--- src/rtl/stopwatch_ctrl_if.sv ---
// Signal bundle between the stopwatch controller and its counter/display/button side.
interface stopwatch_ctrl_if;
    logic       tick_1hz;
    logic       btn_ss;
    logic       btn_lr;
    logic [7:0] cur_min;
    logic [5:0] cur_sec;
    logic       count_enable;
    logic       clear;
    logic [7:0] disp_min;
    logic [5:0] disp_sec;
    logic [1:0] status;
    logic [3:0] lap_count;

    modport master (
        output tick_1hz, btn_ss, btn_lr, cur_min, cur_sec,
        input  count_enable, clear, disp_min, disp_sec, status, lap_count
    );

    modport slave (
        input  tick_1hz, btn_ss, btn_lr, cur_min, cur_sec,
        output count_enable, clear, disp_min, disp_sec, status, lap_count
    );
endinterface

--- src/rtl/stopwatch_ctrl.sv ---
// Stopwatch control: button sync/debounce, IDLE/RUN/PAUSE/LAP state machine,
// lap latch with auto-return hold timer, lap counter and display mux.
module stopwatch_ctrl #(
    parameter int DEBOUNCE_CYCLES = 16,
    parameter int LAP_HOLD_SEC    = 5
) (
    input  logic            clk,
    input  logic            rst,
    stopwatch_ctrl_if.slave bus
);
    localparam int CW = $clog2(DEBOUNCE_CYCLES + 1);
    localparam int HW = $clog2(LAP_HOLD_SEC + 1);
    localparam logic [CW-1:0] DB_LAST   = CW'(DEBOUNCE_CYCLES - 1);
    localparam logic [HW-1:0] HOLD_LAST = HW'(LAP_HOLD_SEC - 1);

    typedef enum logic [1:0] {
        IDLE  = 2'b00,
        RUN   = 2'b01,
        PAUSE = 2'b10,
        LAP   = 2'b11
    } state_t;

    // bit 0 = start/stop, bit 1 = lap/reset
    logic [1:0]         raw, sync1, sync2, deb, deb_q, press;
    logic [1:0][CW-1:0] db_cnt;
    logic               ss, lr;

    assign raw = {bus.btn_lr, bus.btn_ss};
    assign ss  = press[0];
    assign lr  = press[1];

    always_ff @(posedge clk or posedge rst) begin
        if (rst) begin
            sync1  <= '0;
            sync2  <= '0;
            deb    <= '0;
            deb_q  <= '0;
            press  <= '0;
            db_cnt <= '0;
        end else begin
            sync1 <= raw;
            sync2 <= sync1;
            deb_q <= deb;
            press <= deb & ~deb_q;
            for (int b = 0; b < 2; b++) begin
                // any cycle where the synchronized level agrees restarts the count
                if (sync2[b] == deb[b]) begin
                    db_cnt[b] <= '0;
                end else if (db_cnt[b] == DB_LAST) begin
                    deb[b]    <= sync2[b];
                    db_cnt[b] <= '0;
                end else begin
                    db_cnt[b] <= db_cnt[b] + 1'b1;
                end
            end
        end
    end

    state_t        state, state_n;
    logic          capture, clear_n, hold_inc;
    logic [HW-1:0] hold_cnt;
    logic [7:0]    lap_min, disp_min;
    logic [5:0]    lap_sec, disp_sec;
    logic [3:0]    lap_count;
    logic          count_enable, clear;

    // ss has priority over lr; any press pre-empts a same-cycle hold expiry
    always_comb begin
        state_n  = state;
        capture  = 1'b0;
        clear_n  = 1'b0;
        hold_inc = 1'b0;
        unique case (state)
            IDLE: begin
                if (ss)      state_n = RUN;
                else if (lr) clear_n = 1'b1;
            end
            RUN: begin
                if (ss) begin
                    state_n = PAUSE;
                end else if (lr) begin
                    state_n = LAP;
                    capture = 1'b1;
                end
            end
            LAP: begin
                if (ss) begin
                    state_n = PAUSE;
                end else if (lr) begin
                    capture = 1'b1;
                end else if (bus.tick_1hz) begin
                    if (hold_cnt == HOLD_LAST) state_n  = RUN;
                    else                       hold_inc = 1'b1;
                end
            end
            PAUSE: begin
                if (ss) begin
                    state_n = RUN;
                end else if (lr) begin
                    state_n = IDLE;
                    clear_n = 1'b1;
                end
            end
        endcase
    end

    always_ff @(posedge clk or posedge rst) begin
        if (rst) begin
            state        <= IDLE;
            hold_cnt     <= '0;
            lap_min      <= '0;
            lap_sec      <= '0;
            lap_count    <= '0;
            disp_min     <= '0;
            disp_sec     <= '0;
            count_enable <= 1'b0;
            clear        <= 1'b0;
        end else begin
            state        <= state_n;
            clear        <= clear_n;
            count_enable <= (state == RUN) || (state == LAP);

            if (capture)       hold_cnt <= '0;
            else if (hold_inc) hold_cnt <= hold_cnt + 1'b1;

            if (capture) begin
                lap_min <= bus.cur_min;
                lap_sec <= bus.cur_sec;
            end

            if (clear_n)                           lap_count <= '0;
            else if (capture && lap_count != 4'hF) lap_count <= lap_count + 1'b1;

            // in LAP the display shows the latch (fresh value on the capture edge)
            if (state_n == LAP && !capture) begin
                disp_min <= lap_min;
                disp_sec <= lap_sec;
            end else begin
                disp_min <= bus.cur_min;
                disp_sec <= bus.cur_sec;
            end
        end
    end

    assign bus.status       = state;
    assign bus.count_enable = count_enable;
    assign bus.clear        = clear;
    assign bus.disp_min     = disp_min;
    assign bus.disp_sec     = disp_sec;
    assign bus.lap_count    = lap_count;
endmodule

--- src/flat_wrapper.sv ---
// flat-port wrapper written by rule: the top's interface ports become plain ports
module stopwatch_ctrl_flat 
#(
    parameter int DEBOUNCE_CYCLES = 16,
    parameter int LAP_HOLD_SEC    = 5
)
  (clk, rst, bus_tick_1hz, bus_btn_ss, bus_btn_lr, bus_cur_min, bus_cur_sec, bus_count_enable, bus_clear, bus_disp_min, bus_disp_sec, bus_status, bus_lap_count);
  stopwatch_ctrl_if bus_i ();
  input  logic clk;
  input  logic rst;
  input wire logic [$bits(bus_i.tick_1hz)-1:0] bus_tick_1hz;
  input wire logic [$bits(bus_i.btn_ss)-1:0] bus_btn_ss;
  input wire logic [$bits(bus_i.btn_lr)-1:0] bus_btn_lr;
  input wire logic [$bits(bus_i.cur_min)-1:0] bus_cur_min;
  input wire logic [$bits(bus_i.cur_sec)-1:0] bus_cur_sec;
  output wire logic [$bits(bus_i.count_enable)-1:0] bus_count_enable;
  output wire logic [$bits(bus_i.clear)-1:0] bus_clear;
  output wire logic [$bits(bus_i.disp_min)-1:0] bus_disp_min;
  output wire logic [$bits(bus_i.disp_sec)-1:0] bus_disp_sec;
  output wire logic [$bits(bus_i.status)-1:0] bus_status;
  output wire logic [$bits(bus_i.lap_count)-1:0] bus_lap_count;
  assign bus_i.tick_1hz = bus_tick_1hz;
  assign bus_i.btn_ss = bus_btn_ss;
  assign bus_i.btn_lr = bus_btn_lr;
  assign bus_i.cur_min = bus_cur_min;
  assign bus_i.cur_sec = bus_cur_sec;
  assign bus_count_enable = bus_i.count_enable;
  assign bus_clear = bus_i.clear;
  assign bus_disp_min = bus_i.disp_min;
  assign bus_disp_sec = bus_i.disp_sec;
  assign bus_status = bus_i.status;
  assign bus_lap_count = bus_i.lap_count;
  stopwatch_ctrl #(.DEBOUNCE_CYCLES(DEBOUNCE_CYCLES), .LAP_HOLD_SEC(LAP_HOLD_SEC)) u_core (.clk(clk), .rst(rst), .bus(bus_i));
endmodule
--- config.mk ---
export PLATFORM = asap7
export DESIGN_NAME = stopwatch_ctrl_flat
export DESIGN_NICKNAME = d
export VERILOG_FILES = /design/src/rtl/stopwatch_ctrl_if.sv /design/src/rtl/stopwatch_ctrl.sv /design/src/flat_wrapper.sv
export SDC_FILE = /design/constraint.sdc
export NUM_CORES = 1
export LEC_CHECK = 0
export BUFFER_PORTS_ARGS = -buffer_cell BUFx2_ASAP7_75t_R
export CORE_UTILIZATION = 40
export CORNER = BC
export CTS_CLUSTER_SIZE = 16
export DETAILED_ROUTE_END_ITERATION = 16
export SLEW_MARGIN = 30
export SYNTH_ARGS = -nofsm -noshare
export SYNTH_HDL_FRONTEND = slang
export SYNTH_SLANG_ARGS = --single-unit
--- constraint.sdc ---
# times in ps, capacitances in fF
create_clock -name clk -period 197 [get_ports clk]
set_input_delay 29.55 -clock clk [delete_from_list [all_inputs] [get_ports clk]]
set_output_delay 29.55 -clock clk [all_outputs]
set_load 1 [all_outputs]
---- After elaboration in Yosys (flattened, before gate mapping) ----
Index checks and enable logic that the tools add are counted.
storage, ports and cells
  bits in registers ....................... 59
  input bits .............................. 19
operators by class
  $add $sub $neg .......................... 4
  equality and inequality tests ........... 10
  mux-type cells .......................... 29
  bitwise gates (word level) .............. 4
  reductions and logical operators ........ 11
operator list
  operator             number
  $mux 5               4
  $mux 2               9
  $add 5x1->5 const B  2
  $eq 5x4->1 const B   2
  $mux 1               9
  $mux 4               2
  $mux 8               1
  $pmux 2 s4           1
  $eq 2x2->1 const B   3
  $mux 3               2
  $mux 6               1
  $add 4x1->4 const B  1
  $ne 4x4->1 const B   1
  $reduce_and 2->1     2
  $reduce_bool 2->1    2
  $reduce_or 2->1      2
  $add 3x1->3 const B  1
  $eq 3x3->1 const B   1
  $and 2x2->2          1
  $eq 1x1->1           2
  $eq 2x1->1 const B   1
  $logic_and 1x1->1    2
  $logic_not 2->1      1
  $not 1->1            2
  other kinds (3)      3

---- Longest topological paths before layout ----
Gate-level depths: netlist of the first run.
  word-level depth ........................ 9
  depth in mapped cells ................... 6
  depth with buffers taken out ............ 4

---- Worst setup path after synthesis of the first run ----
No wires, ideal clock.
  path kind ............................... register to register
  start point ............................. register u_core.press[0]
  end point ............................... register u_core.lap_min[0]
  setup time .............................. 14.7 ps
  arrival ................................. 147.0 ps
  data required time ...................... 182.3 ps
  setup slack ............................. 35.3 ps
  cell stages (with the launch flop) ...... 6
  period minus slack after synthesis ...... 161.7 ps
  cells stage by stage .................... DFFASRHQNx1 > INVx1 > OR3x1 > BUFx3 > NAND2x1 > OA21x2
on the way
  cells in the longest elaborated chain, start to end .. 2
RTL lines
  item                    line                   RTL
  start, declared         stopwatch_ctrl.sv:24   logic [1:0] raw, sync1, sync2, deb, deb_q, press;
  start signal, assigned  stopwatch_ctrl.sv:44   press <= deb & ~deb_q;
  $mux 1                  stopwatch_ctrl.sv:87   if (ss) begin
  $mux 1                  n/a
  end signal, assigned    stopwatch_ctrl.sv:127  lap_min <= bus.cur_min;
  end, declared           stopwatch_ctrl.sv:62   logic [7:0] lap_min, disp_min;
No other way between the ends.
A chain may end at the register's enable or synchronous reset.

---- Worst setup path in the final report of the first run ----
  start point ............................. register u_core.state[0], in the netlist u_core.bus.status[0]
  end point ............................... register u_core.lap_min[3]
on the way
  cells in the longest elaborated chain, start to end .. 3
  elaborated cells between the ends (all ways) .. 4
  those cells by class .................... eq/ne: 2; mux: 1; reduce/logical: 1
RTL lines
  item                                      line                   RTL
  start, declared                           stopwatch_ctrl.sv:59   state_t state, state_n;
  start signal, assigned                    stopwatch_ctrl.sv:119  state <= state_n;
  $eq 2x2->1 or $eq 2x1->1 (tied branches)  stopwatch_ctrl.sv:73   unique case (state)
  $reduce_or 2->1 (no line) *               n/a
  $mux 1 *                                  n/a
Every way passes the cells marked *; elsewhere a longest branch is shown, timed or not.

==> metrics.md, run 1 <==
| Metric | Value |
|---|---|
| Status | finished, final reports clean |
| Final setup vio count | 0 |
| Synth Instances | 238 |
| GPL Wtd Cong | 0.517 |
| Post-synth cell types | 30 |
| Crit-path slowest cell | DFFASRHQNx1 |
| Place WS | about 26 ps |
| Final Worst Setup Slack | 17.4 ps |
| Starting DRC count in detailed routing | 52 |
| Setup TNS Final | 0 ps |
| Fin crit share | 0.912 |
| Clock Tree Root | BUFx2 |
| Share of cells above drive strength 1 | 0.392 |
| Nets@finish | 381 |
| Remaining DRCs | 0 |
| CTS tree | built |
| Post-DRT Antenna Nets | 0 |
| CTS Sinks | 59 |
| Crit path max-delay family | flip-flops |
| Fmax | 5570 MHz |
| Worst Max-Slew Pin Slew | 81.9 ps |
| Clk slew on worst S/H paths | roughly 21 ps |
| Hold Path Class | in2async |
| Overflow after GRT | 0 |
| Die area | 138 um2 |
| Sequential-to-total area share from yosys stat | 0.590 |
| Worst rel slew slack | 0.744 |
| Synth Cell Area | 37.9 um2 |
| Seq pwr share | 0.426 |
| Int Pwr | 521 uW |
| Htree depth | 3 |
| CP required | roughly 230 ps |
| Final wirelength | 584 um |
| Clk pwr share | 0.471 |
| Yosys warning count | 1 |
| Comb pwr share | 0.104 |
| Largest net degree at the start of global routing | 60 |
| RSZ-0062 raised after global routing | false |
| Total of max-cap violations | 0 |
| Fin. Hold Viols | 0 |
| Crit path time final | 180 ps |
| First-pass GRT wire length | 986 um |
| Dpl hpwl | 420 um |
| GRT Resource Usage Total | 0.0560 |
| DIE HEIGHT | 11.7 um |
| CP bufs+invs | 1 |
| Largest fanout on the critical path | 21 |
| #FFs+latches synth | 59 |
| Core box area | 91.3 um2 |
| Worst setup EP type | register |
| Vias per cell | 5.48 |
| # Post-CTS Setup Buffers | 0 |
| Psw | 202 uW |
| DRT Pass-1 Iters | 2 |
| CTS Buffer Depth | 2 |
| Critical Path AT | 209 ps |
| Setup crit start kind | register |
| Crit path cell chain | OR3x1, BUFx3, NAND2x1, OA21x2 |
| Cell Rows | 35 |
| Area grow syn2layout | 26.6% |
| Total number of vias | between 2000 and 2500 |
| Initial core utilization | 0.415 |
| I/O pin count | 41 |
| Power per Cell Area | 15000 nW/um2 |
| Vias in the first global route | around 2400 |
| Leakage | approximately 21 nW |
| WL/cell | 1.34 um |
| IO buf count | 40 |
| Pins Over Slew Limit | 0 |
| CTS Buf Count | 9 |
| Switching Share | 0.279 |
| Max rail drop VDD | around 4000 uV |
| Die width | between 10 and 15 um |
| Ant diodes | 0 |
| Setup Skew | ~3.3 ps |
| Clk Latency, worst-skew pair | 43 ps |
| Syn Area/Cell | 0.159 um2 |
| Kind of critical path | reg2reg |
| CP peak stage delay | 67 ps |
[power by group through the flow]
stage,Combinational [mW],Clock (mW),Sequential (mW)
after floorplan,0.0463,0,0.315
after global placement,0.0676,0,0.316
after detailed placement,0.0678,0,0.317
after CTS,0.0747,0.346,0.308
after global routing,0.0799,0.359,0.308
final,0.0749,0.340,0.308
[cells by family (layout without fill, tap and decap cells)]
logic type,after synthesis,count (layout),synth area share
DFF,59,59,0.590
and+or+nand+nor,57,57,0.138
buffers and inverters,57,128,0.0792
xor gates and xnor gates,7,7,0.0296
other,1,59,0.00115
AOI/OAI and AO/OA,57,57,0.162
[cell usage in the layout, fill, tap and decap left out, drive strengths merged]
cell and n:
NOR2 6, AOI21 4, NAND2 19, INV 49
OA211 15, OAI22 1, AND2 11, AND4 2
OR4 2, AO21 15, XNOR2 2, OR5 1
BUF 79, TIEHI 59, DFFASRHQN 59, OR3 6
OA21 18, XOR2 5, AND3 8, OAI21 3
OR2 1, AOI22 1, AND5 1
[path summary, 6_finish.rpt]
path | cells past startpoint | to | start | slack (ps)
worst max-delay path | 4 | u_core.lap_min[3] | u_core.bus.status[0] | 17
worst min-delay path | 3 | u_core.db_cnt[8] | rst | 5
worst max register to register | 4 | u_core.lap_min[3] | u_core.bus.status[0] | 17
worst min register to register | 1 | u_core.sync2[1] | u_core.sync1[1] | 32
max in group asynchronous | 3 | u_core.bus.disp_min[3] | rst | 163
min in group clk | 3 | u_core.sync1[1] | bus_btn_lr | 6
[flip-flops by register name, summed over array words and instances (netlist names), 3 cells and up]
name	cells
u_core.bus.disp_min	8
u_core.bus.disp_sec	6
u_core.bus.lap_count	4
u_core.db_cnt	10
u_core.hold_cnt	3
u_core.lap_min	8
u_core.lap_sec	6
[per-stage QoR]
stage / hold WS [ps] / power (mW) / area [um2] / std cells / util
final: 4.69 / 0.723 / 48.0 / 437 / 0.526
after global routing: 1.77 / 0.747 / 48.0 / 437 / 0.526
after CTS: 0.0867 / 0.728 / 47.9 / 435 / 0.524
after detailed placement: 30.7 / 0.384 / 45.1 / 403 / 0.493
after global placement: 30.6 / 0.384 / 45.1 / 403 / 0.493
after floorplan: 19.6 / 0.361 / 40.5 / 296 / -
[worst register-to-register path, stage delays in order (launching register included)]
cell and delay (ps):
DFFASRHQNx1 67, OR3x1 33, BUFx3 26, NAND2x1 23, OA21x2 17
[layout make-up]
| class | count | area (um2) |
|---|---|---|
| fillers | 523 | 43.3 |
| flip-flops and latches | 59 | 22.4 |
| multi-input cells | 121 | 12.5 |
| repair buffers | 63 | 4.72 |
| tie cells | 59 | 2.58 |
| inverters | 49 | 2.16 |
| well taps | 70 | 2.04 |
| clock buffers | 16 | 1.65 |
[synthesized netlist by cell type, drive strengths merged]
master     count  area, um2
TIEHI          1     0.0437
XOR2           5      0.802
NOR2           6      0.583
BUF            8      0.846
OR3            6      0.539
NAND2         19       1.66
OA211         15       1.75
AND4           2      0.204
OR2            1     0.0875
OAI22          1      0.146
XNOR2          2      0.321
OR4            2      0.204
AOI22          1      0.146
OAI21          3      0.350
AND5           1      0.117
AND2          11       1.02
DFFASRHQN     59       22.4
OA21          18       1.84
AOI21          4      0.467
OR5            1      0.117
AO21          15       1.46
AND3           8      0.700
INV           49       2.16
[routing by layer]
metal  wire length (um)  global-route usage  up-vias
M1                    -                   -      950
M2                  222               0.120     1306
M3                  280               0.108      106
M4                   52              0.0225       31
M5                   29              0.0275        0
M6                    0                   0        0
M7                    0                   0        -
[what timing repair did]
action,in CTS,in global routing
gates resized for setup,0,0
hold buffers,16,2
hold endpoints to repair,22,4
No activity file was read; power rests on OpenSTA's default activity.
==> run 2, diff against run 1 <==
--- a/config.mk
+++ b/config.mk
@@ -5,11 +5,13 @@
 export SDC_FILE = /design/constraint.sdc
 export NUM_CORES = 1
 export LEC_CHECK = 0
+export ABC_CLOCK_PERIOD_IN_PS = 197
 export BUFFER_PORTS_ARGS = -buffer_cell BUFx2_ASAP7_75t_R
 export CORE_UTILIZATION = 40
 export CORNER = BC
 export CTS_CLUSTER_SIZE = 16
 export DETAILED_ROUTE_END_ITERATION = 16
+export PLACE_DENSITY = 0.58
 export SLEW_MARGIN = 30
 export SYNTH_ARGS = -nofsm -noshare
 export SYNTH_HDL_FRONTEND = slang
==> metrics.md, run 2 (synthesis results as in run 1) <==
| Metric | Value |
|---|---|
| Area grow syn2layout | 27.2% |
| Setup Skew | between 4 and 5 ps |
| Clk slew on worst S/H paths | 23 ps |
| Clk Latency, worst-skew pair | 44 ps |
| Starting DRC count in detailed routing | 58 |
| Largest fanout on the critical path | 14 |
| Cell Rows | 35 |
| Total of max-cap violations | 0 |
| # Post-CTS Setup Buffers | 0 |
| Crit path time final | 183 ps |
| CP required | about 230 ps |
| Die width | 11.7 um |
| Post-layout util | 0.528 |
| Commonest non-fill, non-tap cell in the layout | BUFx2 |
| Place WS | roughly 18 ps |
| Setup TNS Final | 0 ps |
| Setup crit start kind | register |
| I/O pin count | a little over 40 |
| GRT Resource Usage Total | 0.0581 |
| Fin crit share | 0.927 |
| Fmax | 5480 MHz |
| Vias in the first global route | between 2000 and 2500 |
| RSZ-0062 raised after global routing | false |
| Worst Max-Slew Pin Slew | roughly 86 ps |
| Fin. Hold Viols | 0 |
| WL/cell | 1.37 um |
| Kind of critical path | reg2reg |
| Die area | 138 um2 |
| Hold Path Class | in2reg |
| Worst rel slew slack | 0.733 |
| Clock Tree Root | BUFx2 |
| Reg area | around 22 um2 |
| Dpl hpwl | 418 um |
| Hold_ws | 5.28 ps |
| Critical Path AT | 213 ps |
| Largest registers | u_core.db_cnt x10, u_core.bus.disp_min x8, u_core.lap_min x8 |
| Register with the most flip-flops | u_core.db_cnt |
| Htree depth | 3 |
| CTS Buf Count | 9 |
| Area of the multi-input gates | 12.5 um2 |
| IO buf count | 40 |
| Share of cells above drive strength 1 | 0.392 |
| Final Worst Setup Slack | 14.4 ps |
| GPL Wtd Cong | about 0.52 |
| DRT Pass-1 Iters | 3 |
| Max rail drop VDD | ~4000 uV |
| Post-cts resize count | 0 |
| CTS Buffer Depth | 2 |
| Total number of vias | 2437 |
| Nets@finish | 383 |
| Worst setup EP type | register |
| Core box area | 91.3 um2 |
| Max reg flops | 10 |
| Fillers | 507 |
| Post-DRT Antenna Nets | 0 |
| Ant diodes | 0 |
| Initial core utilization | 0.415 |
| First-pass GRT wire length | 1.03 mm |
| Overflow after GRT | 0 |
| CTS tree | built |
| Status | finished, final reports clean |
| Power per Cell Area | 15400 nW/um2 |
| CTS Sinks | between 50 and 60 |
| Final wirelength | 597 um |
| Vias per cell | 5.58 |
| Reg2Reg Setup Slack | 14 ps |
| Pins Over Slew Limit | 0 |
| Largest net degree at the start of global routing | 57 |
| DIE HEIGHT | 11.7 um |
| Final setup vio count | 0 |
| Remaining DRCs | 0 |
| Commonest non-fill, non-tap cells in the layout | 69 x BUFx2, 59 x DFFASRHQNx1, 59 x TIEHIx1, 48 x INVx1, 19 x NAND2x1 |
| Leakage | about 22 nW |
## run 2: cell count changes in the layout (fill, tap and decap cells not counted)
cell	change
BUFx8	+2
BUFx2	-2
## run 2: timing repair
item / CTS / global route
hold buffers: 20 / 0
endpoints found under the setup margin: 0 / 0
hold endpoints to repair: 30 / 0
## run 2: worst paths after layout
kind / startpoint / end / cells after the start
setup / recovery: u_core.hold_cnt[0] / u_core.bus.disp_min[4] / 4
hold / removal: bus_btn_lr / u_core.sync1[1] / 3
setup reg to reg: u_core.hold_cnt[0] / u_core.bus.disp_min[4] / 4
hold reg to reg: u_core.sync1[1] / u_core.sync2[1] / 1
max in group asynchronous: rst / u_core.deb[1] / 5
min in group asynchronous: rst / u_core.db_cnt[3] / 4
## run 2: cell type report
cell class	instances	share of cell area
Sequential cell	59	0.464
Tie cell	59	0.0535
Timing Repair Buffer	65	0.101
Multi-Input combinational cell	121	0.259
Tap cell	70	0.0423
Inverter	49	0.0447
Clock buffer	14	0.0354
## run 2: layer usage
layer / track usage / wire (um) / vias up
M1: - / - / 952
M2: 0.122 / 231 / 1351
M3: 0.117 / 293 / 102
M4: 0.0184 / 42 / 32
M5: 0.0290 / 28 / 0
M6: 0 / 0 / 0
M7: 0 / 0 / -
## run 2: where the power goes
part	total (mW)	internal, mW	switching, mW
registers	0.308	0.297	0.0106
clock network	0.359	0.208	0.152
logic	0.0757	0.0365	0.0392
total	0.743	0.541	0.201
## run 2: critical path, stage by stage, from the launching register on
cell and delay, ps:
DFFASRHQNx1 52, INVx2 9, OR3x2 38, OAI21x1 41, AO21x2 26
## run 2: stage by stage
stage / total power [mW] / cells / instance area (um2)
finish: 0.743 / 437 / 48.2
CTS: 0.749 / 437 / 48.2
global route: 0.767 / 437 / 48.2
detailed placement: 0.384 / 403 / 45.1
floorplan: 0.361 / 296 / 40.5
global placement: 0.384 / 403 / 45.1
==> run 3, diff against run 2 <==
--- a/config.mk
+++ b/config.mk
@@ -9,6 +9,7 @@
 export BUFFER_PORTS_ARGS = -buffer_cell BUFx2_ASAP7_75t_R
 export CORE_UTILIZATION = 40
 export CORNER = BC
+export CTS_BUF_LIST = BUFx4_ASAP7_75t_R BUFx8_ASAP7_75t_R
 export CTS_CLUSTER_SIZE = 16
 export DETAILED_ROUTE_END_ITERATION = 16
 export PLACE_DENSITY = 0.58
@@ -16,3 +17,4 @@
 export SYNTH_ARGS = -nofsm -noshare
 export SYNTH_HDL_FRONTEND = slang
 export SYNTH_SLANG_ARGS = --single-unit
+export TNS_END_PERCENT = 30
==> metrics.md, run 3 (synthesis results as in run 1) <==
| Metric | Value |
|---|---|
| Final setup vio count | 0 |
| Setup Skew | 2.57 ps |
| CP required | about 230 ps |
| Fin. Hold Viols | 0 |
| Crit path cell chain | INVx2, OR3x2, OAI21x1, AO21x2 |
| First-pass GRT wire length | 1.03 mm |
| Largest fanout on the critical path | 14 |
| Fin crit share | 0.922 |
| Status | finished, final reports clean |
| Clock Tree Root | BUFx4 |
| Starting DRC count in detailed routing | 66 |
| Crit-path slowest cell | DFFASRHQNx1 |
| Commonest non-fill, non-tap cells in the layout | 59 x DFFASRHQNx1, 59 x TIEHIx1, 58 x BUFx2, 48 x INVx1, 19 x NAND2x1 |
| GRT Resource Usage Total | 0.0578 |
| Core box area | ~91 um2 |
| Register with the most flip-flops | u_core.db_cnt |
| Hold Path Class | in2reg |
| Leakage | 21.1 nW |
| DIE HEIGHT | ~12 um |
| CP peak stage delay | 51 ps |
| DRT Pass-1 Iters | 3 |
| Setup TNS Final | 0 ps |
| Clk Latency, worst-skew pair | 44 ps |
| Clk slew on worst S/H paths | between 10 and 15 ps |
| Pins Over Slew Limit | 0 |
| CTS Buffer Depth | 2 |
| Dpl hpwl | 418 um |
| Largest net degree at the start of global routing | 57 |
| Die width | 11.7 um |
| CTS Buf Count | 9 |
| Overflow after GRT | 0 |
| I/O pin count | 41 |
| Cts hold-fix bufs | 17 |
| Initial core utilization | 0.415 |
| Area grow syn2layout | 26.1% |
| IO buf count | 40 |
| Cell Rows | 35 |
| CP bufs+invs | 1 |
| Htree depth | 3 |
| Setup crit start kind | register |
| Reg area | 22.4 um2 |
| # Post-CTS Setup Buffers | 0 |
| Fmax | approximately 5500 MHz |
| Crit path time final | 182 ps |
| Max reg flops | 10 |
| Total number of vias | 2404 |
| PnR Total Power | 695 uW |
| CTS Sinks | 59 |
| Die area | 138 um2 |
| RSZ-0062 raised after global routing | false |
| Final wirelength | 597 um |
| Fillers | roughly 500 |
| Crit path max-delay family | compound AO/OA/AOI/OAI gates |
| Remaining DRCs | 0 |
| Worst Max-Slew Pin Slew | 81.4 ps |
| Critical Path AT | 213 ps |
| Worst setup EP type | register |
| Vias per cell | 5.53 |
| Share of cells above drive strength 1 | 0.389 |
| Nets@finish | roughly 380 |
| WL/cell | 1.37 um |
| Total of max-cap violations | 0 |
| GPL Wtd Cong | just over 0.5 |
| Post-DRT Antenna Nets | 0 |
| Placed inst area | 45.1 um2 |
| Max rail drop VDD | 3740 uV |
| Largest registers | u_core.db_cnt x10, u_core.bus.disp_min x8, u_core.lap_min x8 |
| Post-cts resize count | 0 |
| Ant diodes | 0 |
| Vias in the first global route | 2321 |
| Power per Cell Area | 14500 nW/um2 |
| Finished Cell Area | 47.8 um2 |
| Area of the multi-input gates | 12.5 um2 |
| Worst rel slew slack | 0.746 |
| CTS tree | built |
| Kind of critical path | reg2reg |
## run 3: cell type report
cell class	instances	share of cell area
sequential	59	0.468
multi-input combinational	121	0.262
timing repair buffer	63	0.0988
tie	59	0.0540
inverter	49	0.0451
tap	70	0.0427
clock buffer	11	0.0265
clock inverter	3	0.00366
## run 3: worst paths after layout
path / end / slack, ps / startpoint / cells past startpoint
max: u_core.bus.disp_min[4] / 15 / u_core.hold_cnt[0] / 4
min: u_core.bus.disp_min[2] / 1 / bus_cur_min[2] / 2
max reg2reg: u_core.bus.disp_min[4] / 15 / u_core.hold_cnt[0] / 4
min reg2reg: u_core.sync2[1] / 31 / u_core.sync1[1] / 1
max in group asynchronous: u_core.deb_q[0] / 132 / rst / 5
min in group asynchronous: u_core.db_cnt[3] / 8 / rst / 4
## run 3: metal layers
metal  GRT usage  wire, um  part of all wire
M2         0.123       231              0.39
M3         0.115       296              0.50
M4        0.0184        43             0.072
M5        0.0281        26             0.044
M6             0         0                 0
M7             0         0                 0
## run 3: power by group
part / switching, mW / internal [mW] / leakage, nW
Sequential: 0.0106 / 0.299 / 6.27
Combinational: 0.0390 / 0.0359 / 13.8
Clock: 0.152 / 0.159 / 1.09
## run 3: stage by stage
step / hold slack [ps] / util / std cells / worst slack [ps]
2_1_floorplan: 19.6 / - / 296 / 35.3
3_3_place_gp: 30.6 / 0.493 / 403 / 20.0
3_5_place_dp: 30.7 / 0.493 / 403 / 18.2
4_1_cts: 0.408 / 0.523 / 434 / 16.3
5_1_grt: 0.103 / 0.524 / 435 / 8.82
6_report: 1.36 / 0.524 / 435 / 15.4
